==> config.mk <==
export PLATFORM = ihp-sg13g2
export DESIGN_NAME = caster_buffered
export DESIGN_NICKNAME = d
export VERILOG_FILES = /design/src/rtl/caster_pkg.sv /design/src/rtl/caster_fifo.sv /design/src/rtl/caster_buffered.sv
export SDC_FILE = /design/constraint.sdc
export NUM_CORES = 1
export LEC_CHECK = 0
export CAP_MARGIN = 5
export CORE_UTILIZATION = 35
export CTS_BUF_LIST = sg13g2_buf_16
export DETAILED_ROUTE_END_ITERATION = 16
export DONT_BUFFER_PORTS = 1
export PLACE_DENSITY_LB_ADDON = 0.15
export SLEW_MARGIN = 40
export SYNTH_ARGS = -nofsm -noshare
export SYNTH_HDL_FRONTEND = slang
export SYNTH_SLANG_ARGS = --single-unit
==> constraint.sdc <==
create_clock -name clk -period 2.5 [get_ports clk]
set_clock_uncertainty 0.2 [all_clocks]
set_input_delay 0.5 -clock clk [delete_from_list [all_inputs] [get_ports clk]]
set_output_delay 0.5 -clock clk [all_outputs]
set_load 0.02 [all_outputs]
==> src/rtl/caster_pkg.sv <==
// Shared types, width helpers and reset constants for the buffered PE data caster.
// Widths that depend on parameters are derived here so every file computes them the same way.
package caster_pkg;

    localparam int DEF_DATA_WIDTH = 16;
    localparam int DEF_NUM_COL    = 4;
    localparam int DEF_FIFO_DEPTH = 4;

    // A single-caster bus still needs a 1-bit tag field.
    function automatic int id_w(input int num_col);
        return (num_col > 1) ? $clog2(num_col) : 1;
    endfunction

    function automatic int cnt_w(input int depth);
        return $clog2(depth + 1);
    endfunction

    localparam int DEF_ID_W = id_w(DEF_NUM_COL);

    typedef logic [DEF_ID_W-1:0]       id_t;
    typedef logic [DEF_DATA_WIDTH-1:0] data_t;

    localparam logic RST_BUS_READY = 1'b1;
    localparam logic RST_RES_VALID = 1'b0;
    localparam logic RST_CFG_ERR   = 1'b0;

endpackage

==> src/rtl/caster_fifo.sv <==
// Show-ahead synchronous FIFO: the head is visible on dout_o whenever not empty.
// full_o/empty_o come from the registered count, so a same-cycle pop never frees a slot for a push.
module caster_fifo
    import caster_pkg::*;
#(
    parameter  int W     = DEF_DATA_WIDTH,
    parameter  int DEPTH = DEF_FIFO_DEPTH,
    localparam int PTR_W = $clog2(DEPTH),
    localparam int CNT_W = cnt_w(DEPTH)
) (
    input  logic             clk,
    input  logic             rstn,
    input  logic             push_i,
    input  logic             pop_i,
    input  logic [W-1:0]     din_i,
    output logic [W-1:0]     dout_o,
    output logic             full_o,
    output logic             empty_o,
    output logic [CNT_W-1:0] count_o
);

    logic [W-1:0]     mem_q [DEPTH];
    logic [PTR_W-1:0] wr_ptr_q, wr_ptr_d;
    logic [PTR_W-1:0] rd_ptr_q, rd_ptr_d;
    logic [CNT_W-1:0] count_q,  count_d;

    assign full_o  = (count_q == CNT_W'(DEPTH));
    assign empty_o = (count_q == '0);
    assign count_o = count_q;
    // Stale storage is masked so an empty FIFO always presents zero.
    assign dout_o  = empty_o ? '0 : mem_q[rd_ptr_q];

    // DEPTH is a power of two, so the pointers wrap by natural overflow.
    always_comb begin
        wr_ptr_d = wr_ptr_q;
        rd_ptr_d = rd_ptr_q;
        count_d  = count_q;
        if (push_i) wr_ptr_d = wr_ptr_q + PTR_W'(1);
        if (pop_i)  rd_ptr_d = rd_ptr_q + PTR_W'(1);
        case ({push_i, pop_i})
            2'b10:   count_d = count_q + CNT_W'(1);
            2'b01:   count_d = count_q - CNT_W'(1);
            default: count_d = count_q;
        endcase
    end

    always_ff @(posedge clk or negedge rstn) begin
        if (!rstn) begin
            wr_ptr_q <= '0;
            rd_ptr_q <= '0;
            count_q  <= '0;
        end else begin
            wr_ptr_q <= wr_ptr_d;
            rd_ptr_q <= rd_ptr_d;
            count_q  <= count_d;
        end
    end

    // NOTE: storage is deliberately not reset; pointers and count alone define validity.
    always_ff @(posedge clk) begin
        if (push_i) mem_q[wr_ptr_q] <= din_i;
    end

endmodule

==> src/rtl/caster_buffered.sv <==
// PE data caster: tag-matched bus words are buffered into the PE, and PE results are
// returned through a single register slice tagged with this caster's programmable ID.
module caster_buffered
    import caster_pkg::*;
#(
    parameter  int DATA_WIDTH = DEF_DATA_WIDTH,
    parameter  int NUM_COL    = DEF_NUM_COL,
    parameter  int FIFO_DEPTH = DEF_FIFO_DEPTH,
    parameter  bit BCAST_EN   = 1'b1,
    localparam int ID_W       = id_w(NUM_COL),
    localparam int CNT_W      = cnt_w(FIFO_DEPTH)
) (
    input  logic                  clk,
    input  logic                  rstn,
    input  logic                  cfg_id_we,
    input  logic [ID_W-1:0]       cfg_id,
    input  logic                  caster_en,
    input  logic                  bus_valid,
    input  logic [ID_W-1:0]       bus_tag,
    input  logic                  bus_bcast,
    input  logic [DATA_WIDTH-1:0] bus_data,
    output logic                  bus_ready,
    output logic                  pe_valid,
    output logic [DATA_WIDTH-1:0] pe_data,
    input  logic                  pe_ready,
    input  logic                  pe_res_valid,
    input  logic [DATA_WIDTH-1:0] pe_res_data,
    output logic                  pe_res_ready,
    output logic                  res_valid,
    output logic [DATA_WIDTH-1:0] res_data,
    output logic [ID_W-1:0]       res_tag,
    input  logic                  res_ready,
    output logic [CNT_W-1:0]      fifo_count,
    output logic                  cfg_err
);

    logic [ID_W-1:0]       id_q,        id_d;
    logic                  cfg_err_q,   cfg_err_d;
    logic                  res_valid_q, res_valid_d;
    logic [DATA_WIDTH-1:0] res_data_q,  res_data_d;
    logic [ID_W-1:0]       res_tag_q,   res_tag_d;

    logic match, push, pop, full, empty, load, id_ok;

    assign match     = caster_en & ((bus_tag == id_q) | (BCAST_EN & bus_bcast));
    assign push      = bus_valid & match & ~full;
    assign pop       = ~empty & pe_ready;
    // A caster that is not the target never holds the shared bus.
    assign bus_ready = ~match | ~full;
    assign pe_valid  = ~empty;

    caster_fifo #(
        .W     (DATA_WIDTH),
        .DEPTH (FIFO_DEPTH)
    ) u_fifo (
        .clk     (clk),
        .rstn    (rstn),
        .push_i  (push),
        .pop_i   (pop),
        .din_i   (bus_data),
        .dout_o  (pe_data),
        .full_o  (full),
        .empty_o (empty),
        .count_o (fifo_count)
    );

    // ID may only change with nothing in flight, so no word is ever matched against a stale ID.
    assign id_ok = empty & ~res_valid_q & ~push;

    always_comb begin
        id_d      = id_q;
        cfg_err_d = cfg_err_q;
        if (cfg_id_we) begin
            if (id_ok) id_d      = cfg_id;
            else       cfg_err_d = 1'b1;
        end
    end

    assign pe_res_ready = ~res_valid_q | res_ready;
    assign load         = pe_res_valid & pe_res_ready;

    // NOTE: every always_comb target gets a default first, so no latch is inferred.
    always_comb begin
        res_valid_d = res_valid_q;
        res_data_d  = res_data_q;
        res_tag_d   = res_tag_q;
        if (load) begin
            res_valid_d = 1'b1;
            res_data_d  = pe_res_data;
            res_tag_d   = id_q;
        end else if (res_ready) begin
            res_valid_d = 1'b0;
        end
    end

    // NOTE: sequential state uses non-blocking assignments only.
    always_ff @(posedge clk or negedge rstn) begin
        if (!rstn) begin
            id_q        <= '0;
            cfg_err_q   <= RST_CFG_ERR;
            res_valid_q <= RST_RES_VALID;
            res_data_q  <= '0;
            res_tag_q   <= '0;
        end else begin
            id_q        <= id_d;
            cfg_err_q   <= cfg_err_d;
            res_valid_q <= res_valid_d;
            res_data_q  <= res_data_d;
            res_tag_q   <= res_tag_d;
        end
    end

    assign res_valid = res_valid_q;
    assign res_data  = res_data_q;
    assign res_tag   = res_tag_q;
    assign cfg_err   = cfg_err_q;

endmodule
==> results of run 1 <==
[power by group through the flow]
stage,Clock (W),Sequential (W),Combinational (W)
finish,0.00144,0.00314,0.00128
global placement,0,0.00317,0.00130
global route,0.00152,0.00320,0.00141
detailed placement,0,0.00317,0.00131
floorplan,0,0.00305,0.00115
CTS,0.00146,0.00316,0.00132
[through the flow]
stage	hold WS, ps	instance area, um2	setup WS, ps
global placement	104.5	7996	350.2
finish	113.3	8784	459.8
CTS	118.0	8784	410.3
detailed placement	109.9	7996	331.9
global route	123.9	8784	314.9
floorplan	86.94	8139	766.0
[worst paths after layout]
kind / start / to / slack (ps)
min in group asynchronous: rstn / res_data[4] / 180
max in group asynchronous: rstn / u_fifo.rd_ptr_q[0] / 1890
worst max-delay path: u_fifo.rd_ptr_q[0] / pe_data[2] / 460
worst min-delay path: u_fifo.mem_q[0][4] / u_fifo.mem_q[0][4] / 110
worst max register to register: u_fifo.count_o[1] / u_fifo.mem_q[3][12] / 640
worst min register to register: u_fifo.mem_q[0][4] / u_fifo.mem_q[0][4] / 110
[cell type report]
class	instances	share of cell area
Sequential cell	93	0.5187
Multi-Input combinational cell	166	0.3189
Clock buffer	17	0.08779
Tie cell	64	0.05288
Timing Repair Buffer	20	0.01859
Clock inverter	3	0.001859
Inverter	2	0.001239
[state kept, by name (all words and copies together) (netlist names)]
| signal | count |
|---|---|
| cfg_err | 1 |
| id_q | 2 |
| res_data | 16 |
| res_tag | 2 |
| res_valid | 1 |
| u_fifo.count_o | 3 |
| u_fifo.mem_q | 64 |
| u_fifo.rd_ptr_q | 2 |
| u_fifo.wr_ptr_q | 2 |
[layer usage]
metal / vias up / share of wire
Metal4: 0 / 0.00085
Metal5: - / 0
Metal2: 1060 / 0.52
Metal1: 1210 / -
Metal3: 6 / 0.48
[placed cells by master (no fill, tap or decap), types with 3 or more instances in the layout]
| cell type | instances |
|---|---|
| a21oi_1 | 5 |
| and2_1 | 18 |
| buf_1 | 16 |
| buf_16 | 17 |
| dfrbpq_1 | 93 |
| inv_1 | 5 |
| mux2_1 | 82 |
| mux4_1 | 16 |
| nand2_1 | 4 |
| nand2b_1 | 4 |
| nand4_1 | 6 |
| nor2_1 | 4 |
| nor2b_1 | 4 |
| nor3_1 | 3 |
| tiehi | 64 |
| xnor2_1 | 6 |
[kinds of logic (layout without fill, tap and decap cells)]
group	count (synthesis)	in the layout	share of synthesized area
DFF	93	93	0.5931
other	1	64	0.0009447
buffers and inverters	20	42	0.04133
AOI/OAI and AO/OA	10	10	0.01370
xor gates and xnor gates	7	7	0.01323
muxes	100	100	0.2782
and+or+nand+nor	49	49	0.05952
==> results.py, run 1 <==
metrics = {
    "run_status": {
        "status": "complete, but fails checks",
        "violations": "max-fanout violations",
    },
    "synthesis": {
        "syn_area_um2": 7682,
        "syn_area_per_cell_um2": 27.44,
        "synth-warning-count": 1,
        "netlist.top_cell.by_area": "dfrbpq_1",
        "syn_inst": 280,
        "synth_most_common_cell": "dfrbpq_1",
        "synth_commonest_cells": "dfrbpq_1 (93), mux2_1 (82), and2_1 (18)",
        "synthFlopType": "dfrbpq_1",
        "ys_seq_area_frac": 0.5931,
        "synth_top_area_frac": 0.5931,
        "synthDistinctLibCells": 31,
        "ys_top_cells_by_area": "dfrbpq_1 (59%), mux2_1 (19%), mux4_1 (7.9%)",
        "synth-seq-cells": 93,
    },
    "global_routing": {
        "use_metal4": 0,
        "grt_pass1_wl_mm": 19.37,
        "grt_busiest_layer": "Metal2",
        "grt_max_degree": 30,
        "overflow": 0,
        "antenna_found_initial": 0,
        "use_metal2": 0.1298,
        "grt.total_usage": 0.05438,
        "grt_util_metal3": 0.09146,
        "grt_pass1_vias": 2516,
    },
    "hold_path": {
        "hold_depth": 1,
        "min_path_type": "reg -> reg",
    },
    "clocking": {
        "cts_tree": "built",
        "cts_sinks": 93,
        "cts_setup_buffers": 0,
        "root_buffer": "buf_16",
        "path_clk_slew_ps": 30,
        "numCtsBuffers": 17,
        "cts_buffer_depth": 2,
        "insertion_delay_ps": 220,
        "h-tree-depth": 4,
        "ctsResizeCount": 0,
        "postCtsHoldBufs": 0,
    },
    "pwr": {
        "p_clk_frac": 0.245,
        "combPwrFrac": 0.219,
        "worst_ir_drop_vdd_mv": 3.351,
        "internal_power_w": 0.004588,
        "seq_power_share": 0.536,
        "switching_share": 0.2168,
        "p_per_area_nw_per_um2": 667.1,
        "leakagePower_nw": 843.9,
        "p_sw_w": 0.001271,
        "p_total_w": 0.005859,
    },
    "routing": {
        "dr.pass1.iters": 4,
        "drcViolationCount": 0,
        "num_vias": 2276,
        "wl_per_cell_um": 35.65,
        "wl_metal3_mm": 6.285,
        "drtIter0Drc": 80,
        "metal2_length_mm": 6.714,
        "ant_nets": 0,
        "wl_mm": 13.01,
        "wl_metal4_um": 11,
        "drt-vias-per-instance": 6.236,
    },
    "floorplanning": {
        "die_y_um": 183.2,
        "die_area_um2": 33540,
        "fp.coreArea_um2": 21240,
        "start_util": 0.3618,
        "pin_count": 87,
        "rows": 38,
        "n_tap_cell": 0,
        "dieWidth_um": 183.2,
    },
    "worst_setup_path": {
        "cp_top_family": "flip-flops",
        "r2r_cells": 5,
        "cp_cell_sequence": "buf_1 > mux4_1 > and2_1",
        "critPathBufInv": 1,
        "start_kind": "register",
        "cp_max_fo": 8,
        "worstSetupPathType": "reg -> out",
        "crit_required_ps": 1800,
        "crit_cells": 3,
        "slowest_stage": "dfrbpq_1",
        "slowest_delay_ps": 360,
        "critPathArrivalTime_ps": 1340,
        "endpoint_kind": "output port",
    },
    "layout": {
        "finalNonFillerCells": 365,
        "drive_above_1_share": 0.06849,
        "final_util": 0.4136,
        "nets": 409,
        "syn_to_final_growth_pct": 14.34,
        "fill_cells": 1219,
        "multi_input_area_um2": 2801,
        "n_antenna_cell": 0,
        "ff_latch_area_um2": 4556,
    },
    "sta": {
        "worst_pin_slew_ps": 725.9,
        "max_slew_margin": 0.7105,
        "max_freq_mhz": 490.2,
        "drv_slew": 0,
        "drv_fanout": 1,
        "finalSetupViolCount": 0,
        "timing.final.crit_share": 0.8161,
        "setup_tns_ps": 0,
        "rsz0062_at_grt": "false",
        "hold_viol_final": 0,
        "finalCriticalPeriod_ps": 2040,
    },
    "place": {
        "io_buffers": 0,
        "post-dp-hpwl_mm": 9.764,
        "dpl.cell_count": 345,
        "place_congestion": 0.4641,
    },
    "run": {
        "maxCapViolCount": 0,
    },
}
Note: power is estimated with default switching activity, not from simulation.
==> run 2: changes to the inputs <==
Clock period 2.5 ns to 1.73 ns, I/O delays scaled along.
==> run 2 against run 1 <==
  * The flow still finishes with violations (max-fanout violations)
  * Register-to-register slack got worse by 430 ps
  * First-iteration DRC count unchanged
  * Sequential power increased by 44%
  * Power increased by 45%
  * Sequential share of layout area decreased by 0.85 points
  * Global-route usage increased by 0.14 points
  * Clock power increased by 44%
  * Worst hold slack got worse by 86 ps
  * Final area increased by 1.7%
  * Cell count increased by 3.3%
  * Combinational power increased by 50%
  * Worst setup slack got worse by 360 ps
  * Critical endpoint is now pe_data[12]
  * Highest routed layer unchanged
==> results.py, run 2 (synthesized netlist as in run 1, its figures left out) <==
metrics = {
    "routing": {
        "drcViolationCount": 0,
        "drtIter0Drc": 80,
        "ant_nets": 0,
        "num_vias": 2293,
        "dr.pass1.iters": 4,
        "drt-vias-per-instance": 6.082,
        "wl_mm": 13.10,
        "wl_per_cell_um": 34.74,
    },
    "sta": {
        "timing.final.crit_share": 0.9418,
        "finalCriticalPeriod_ps": 1629,
        "max_slew_margin": 0.8793,
        "drv_slew": 0,
        "timing.hold.ws_ps": 27.40,
        "rsz0062_at_grt": "false",
        "max_freq_mhz": 613.8,
        "setup_tns_ps": 0,
        "layout_setup_ws_ps": 100.8,
        "hold_viol_final": 0,
        "worst_pin_slew_ps": 302.6,
        "finalSetupViolCount": 0,
        "drv_fanout": 1,
    },
    "layout": {
        "n_antenna_cell": 0,
        "max_flop_register": "u_fifo.mem_q",
        "syn_to_final_growth_pct": 16.30,
        "layout.cells.most_common": "dfrbpq_1",
        "layout_common_cells": "dfrbpq_1 (92), mux2_1 (82), tiehi (64)",
        "drive_above_1_share": 0.1008,
        "design_area_um2": 8934,
        "fill_cells": 1221,
        "nets": 421,
        "largest_register_ffs": 64,
    },
    "global_routing": {
        "grt_pass1_wl_mm": 19.83,
        "use_metal2": 0.1330,
        "overflow": 0,
        "grt_pass1_vias": 2622,
        "grt_busiest_layer": "Metal2",
        "antenna_found_initial": 0,
        "grt_util_metal3": 0.09405,
        "grt.total_usage": 0.05582,
        "grt_max_degree": 30,
        "use_metal4": 0,
    },
    "run_status": {
        "status": "complete, but fails checks",
        "violations": "max-fanout violations",
    },
    "clocking": {
        "cts_sinks": 93,
        "root_buffer": "buf_16",
        "numCtsBuffers": 17,
        "insertion_delay_ps": 220,
        "cts_tree": "built",
        "cts_buffer_depth": 2,
        "path_clk_slew_ps": 30,
        "h-tree-depth": 4,
    },
    "pwr": {
        "p_clk_frac": 0.244,
        "combPwrFrac": 0.226,
        "p_total_w": 0.008511,
        "internal_power_w": 0.006672,
        "worst_ir_drop_vdd_mv": 12.85,
        "seq_power_share": 0.530,
        "switching_share": 0.2159,
        "leakagePower_nw": 835.3,
        "p_sw_w": 0.001837,
        "p_per_area_nw_per_um2": 952.6,
    },
    "worst_setup_path": {
        "endpoint_kind": "output port",
        "rrSetupSlack_ps": 210,
        "r2r_cells": 6,
        "start_kind": "register",
        "crit_required_ps": 1180,
        "worstSetupPathType": "reg -> out",
        "cp_max_fo": 8,
        "critPathArrivalTime_ps": 1080,
    },
    "floorplanning": {
        "pin_count": 87,
        "die_y_um": 183.2,
        "die_area_um2": 33540,
        "n_tap_cell": 0,
        "rows": 38,
        "fp.coreArea_um2": 21240,
        "start_util": 0.3618,
        "dieWidth_um": 183.2,
    },
    "place": {
        "placement.cell_area_um2": 8109,
        "io_buffers": 0,
        "post-dp-hpwl_mm": 9.803,
        "place_congestion": 0.4673,
        "place_ws_ps": 148.0,
    },
    "run": {
        "maxCapViolCount": 0,
    },
    "hold_path": {
        "min_path_type": "in -> async",
    },
}
## run 2: cell types whose count changed in the layout (fill, tap and decap cells not counted), sizes merged
cell,before,now
dlygate4sd3,0,1
buf,37,48
## run 2: repair_timing
action | in CTS | in global routing
setup buffers | 0 | 2
gates resized for setup | 1 | 3
pin swaps | 0 | 2
hold endpoints to repair | 0 | 1
endpoints found under the setup margin | 8 | 17
hold buffers | 0 | 1
## run 2: critical path, stage by stage (launching register included)
cell and delay [ps]:
dfrbpq_1 190, buf_2 230, mux4_1 320, and2_1 140
## run 2: metrics by stage
stage | util | instances
2_1_floorplan | - | 343
3_3_place_gp | 0.3818 | 354
3_5_place_dp | 0.3818 | 354
4_1_cts | 0.4190 | 374
5_1_grt | 0.4207 | 377
6_report | 0.4207 | 377
## run 2: per-layer routing
layer   wire length [um]  up-vias  share of wire
Metal1                 -     1234              -
Metal2              6890     1051           0.53
Metal3              6180        8           0.47
Metal4                27        0         0.0021
Metal5                 0        -              0
## run 2: final cells by class
type                       count  area (um2)  area share
clock buffer                  17       771.1     0.08631
clock inverter                 3       16.33    0.001828
inverter                       2       10.89    0.001219
multi-input combinational    166        2803      0.3138
sequential                    93        4558      0.5102
tie                           64       464.5     0.05199
timing repair buffer          32       310.3     0.03473
## run 2: power groups by stage
stage	registers [W]	logic (W)	clock network, W
after floorplan	0.00441	0.00167	0
after global routing	0.00460	0.00212	0.00221
after CTS	0.00453	0.00197	0.00213
after global placement	0.00454	0.00194	0
after detailed placement	0.00455	0.00195	0
final	0.00451	0.00192	0.00208
## run 2: final timing paths
kind	from	endpoint
min in group clk	pe_res_valid	res_valid
max in group asynchronous	rstn	res_data[5]
hold / removal	rstn	res_data[15]
setup reg to reg	id_q[0]	u_fifo.mem_q[0][5]
setup / recovery	u_fifo.rd_ptr_q[0]	pe_data[12]
hold reg to reg	u_fifo.mem_q[2][15]	u_fifo.mem_q[2][15]
==> run 3: changes to the inputs <==
Settings changed: SYNTH_HIERARCHICAL set to 1.
==> run 3 against run 2 <==
  * The flow still finishes with violations (max-fanout violations)
  * Power grew 3.3%
  * Critical path depth up 1
  * First-iteration DRC count grew 16%
  * Critical endpoint is now pe_data[6]
  * Largest cell class unchanged
  * Highest routed layer unchanged
==> results.py, run 3 <==
metrics = {
    "run_status": {
        "status": "complete, but fails checks",
        "violations": "max-fanout violations",
    },
    "pwr": {
        "p_per_area_nw_per_um2": 981.7,
        "worst_ir_drop_vdd_mv": 7.906,
        "leakagePower_nw": 817.3,
    },
    "layout": {
        "fill_cells": 1199,
        "largest_register_ffs": 64,
        "layout_common_cells": "dfrbpq_1 (93), mux2_1 (78), tiehi (64)",
        "ff_latch_area_um2": 4556,
        "syn_to_final_growth_pct": 19.54,
        "layout.cells.most_common": "dfrbpq_1",
        "drive_above_1_share": 0.1680,
        "finalNonFillerCells": 375,
        "design_area_um2": 8956,
        "max_flop_register": "u_fifo/mem_q",
        "nets": 419,
        "n_antenna_cell": 0,
        "multi_input_area_um2": 2722,
    },
    "synthesis": {
        "syn_area_per_cell_um2": 28.59,
        "synth-seq-cells": 93,
        "synth_commonest_cells": "dfrbpq_1 (93), mux2_1 (78), nor2b_1 (20)",
        "syn_area_um2": 7492,
        "syn_inst": 262,
        "synthDistinctLibCells": 27,
        "synth_most_common_cell": "dfrbpq_1",
        "ys_top_cells_by_area": "dfrbpq_1 (61%), mux2_1 (19%), mux4_1 (8.1%)",
        "synthFlopType": "dfrbpq_1",
        "ys_seq_area_frac": 0.6081,
        "synth_top_area_frac": 0.6081,
        "synth-warning-count": 4,
        "netlist.top_cell.by_area": "dfrbpq_1",
    },
    "floorplanning": {
        "fp.coreArea_um2": 20960,
        "rows": 38,
        "pin_count": 87,
        "dieWidth_um": 181.3,
        "start_util": 0.3574,
        "die_y_um": 181.3,
        "die_area_um2": 32870,
        "n_tap_cell": 0,
    },
    "sta": {
        "finalCriticalPeriod_ps": 1639,
        "hold_viol_final": 0,
        "drv_slew": 0,
        "setup_tns_ps": 0,
        "drv_fanout": 1,
        "finalSetupViolCount": 0,
        "timing.final.crit_share": 0.9473,
        "worst_pin_slew_ps": 303.5,
        "rsz0062_at_grt": "true",
        "timing.hold.ws_ps": 29.78,
        "max_slew_margin": 0.8790,
        "max_freq_mhz": 610.2,
    },
    "routing": {
        "wl_per_cell_um": 33.44,
        "num_vias": 2182,
        "dr.pass1.iters": 4,
        "metal2_length_mm": 6.555,
        "drcViolationCount": 0,
        "wl_metal3_mm": 5.942,
        "wl_metal4_um": 43,
        "wl_mm": 12.54,
        "drt-vias-per-instance": 5.819,
        "drtIter0Drc": 93,
        "ant_nets": 0,
    },
    "worst_setup_path": {
        "endpoint_kind": "output port",
        "cp_max_fo": 7,
        "r2r-start": "u_fifo/count_o[0]",
        "critPathArrivalTime_ps": 1090,
        "worstSetupPathType": "reg -> out",
        "rrSetupSlack_ps": 150,
        "slowest_stage": "mux4_1",
        "r2r_cells": 9,
        "start_kind": "register",
        "crit_required_ps": 1180,
        "slowest_delay_ps": 270,
        "cp_cell_sequence": "buf_4 > mux4_1 > nor2b_1 > buf_2",
        "cp-startpoint": "u_fifo/rd_ptr_q[0]",
    },
    "clocking": {
        "root_buffer": "buf_16",
        "cts_buffer_depth": 2,
        "cts_sinks": 93,
        "h-tree-depth": 4,
        "insertion_delay_ps": 210,
        "numCtsBuffers": 17,
        "postCtsHoldBufs": 0,
        "path_clk_slew_ps": 20,
        "cts_tree": "built",
    },
    "place": {
        "post-dp-hpwl_mm": 9.425,
        "dpl.cell_count": 351,
        "place_congestion": 0.5437,
        "placement.cell_area_um2": 8092,
        "io_buffers": 0,
    },
    "global_routing": {
        "grt_pass1_wl_mm": 18.77,
        "grt_pass1_vias": 2465,
        "grt.total_usage": 0.05329,
        "antenna_found_initial": 0,
        "overflow": 0,
        "grt_max_degree": 30,
    },
    "hold_path": {
        "min_path_type": "in -> async",
    },
    "run": {
        "maxCapViolCount": 0,
    },
}
==> run 3: where the power goes <==
group          switching, W  internal (W)
registers          0.000378       0.00413
logic              0.000875       0.00134
clock network      0.000653       0.00142
==> run 3: cell families after synthesis <==
kind of cell              synth area share
AOI/OAI and AO/OA                 0.007503
xor gates and xnor gates           0.01744
buffers and inverters              0.02809
DFF                                 0.6081
muxes                               0.2889
other                            0.0009688
and+or+nand+nor                    0.04892
==> run 3: what timing repair did <==
item                       4_1_cts  5_1_grt
setup endpoints to repair       17       47
setup buffers                    2        2
pin swaps                        1        1
resized for setup                2        8
==> run 3: per-stage QoR <==
step / setup WS (ps) / util / total power, W
after detailed placement: 48.99 / 0.3861 / 0.006759
after floorplan: 55.33 / - / 0.006147
after global placement: 31.01 / 0.3861 / 0.006748
final: 91.23 / 0.4273 / 0.008792
after global routing: 2.421 / 0.4273 / 0.009186
after CTS: 23.07 / 0.4249 / 0.008887
==> run 3: cell type report <==
class,instances,share of cell area
Clock buffer,17,0.08610
Clock inverter,3,0.001823
Inverter,2,0.001823
Multi-Input combinational cell,153,0.3039
Sequential cell,93,0.5087
Tie cell,64,0.05186
Timing Repair Buffer,43,0.04579
==> run 3: final timing paths <==
kind | to
hold / removal | res_data[7]
setup / recovery | pe_data[6]
hold reg to reg | u_fifo/rd_ptr_q[0]
min in group clk | res_valid
max in group asynchronous | u_fifo/rd_ptr_q[1]
setup reg to reg | u_fifo/mem_q[0][1]
==> run 3: metal layers <==
metal / global-route usage / up-vias / share of wire
Metal2: 0.1292 / 986 / 0.52
Metal5: 0 / - / 0
Metal4: 0 / 0 / 0.0034
Metal1: - / 1192 / -
Metal3: 0.08840 / 4 / 0.47
==> run 3: critical path: cells and delay by family (launching register included) <==
family        cells  cell delay, ps
mux               1             270
flops             1             230
simple gates      1              90
buf+inv           2             290
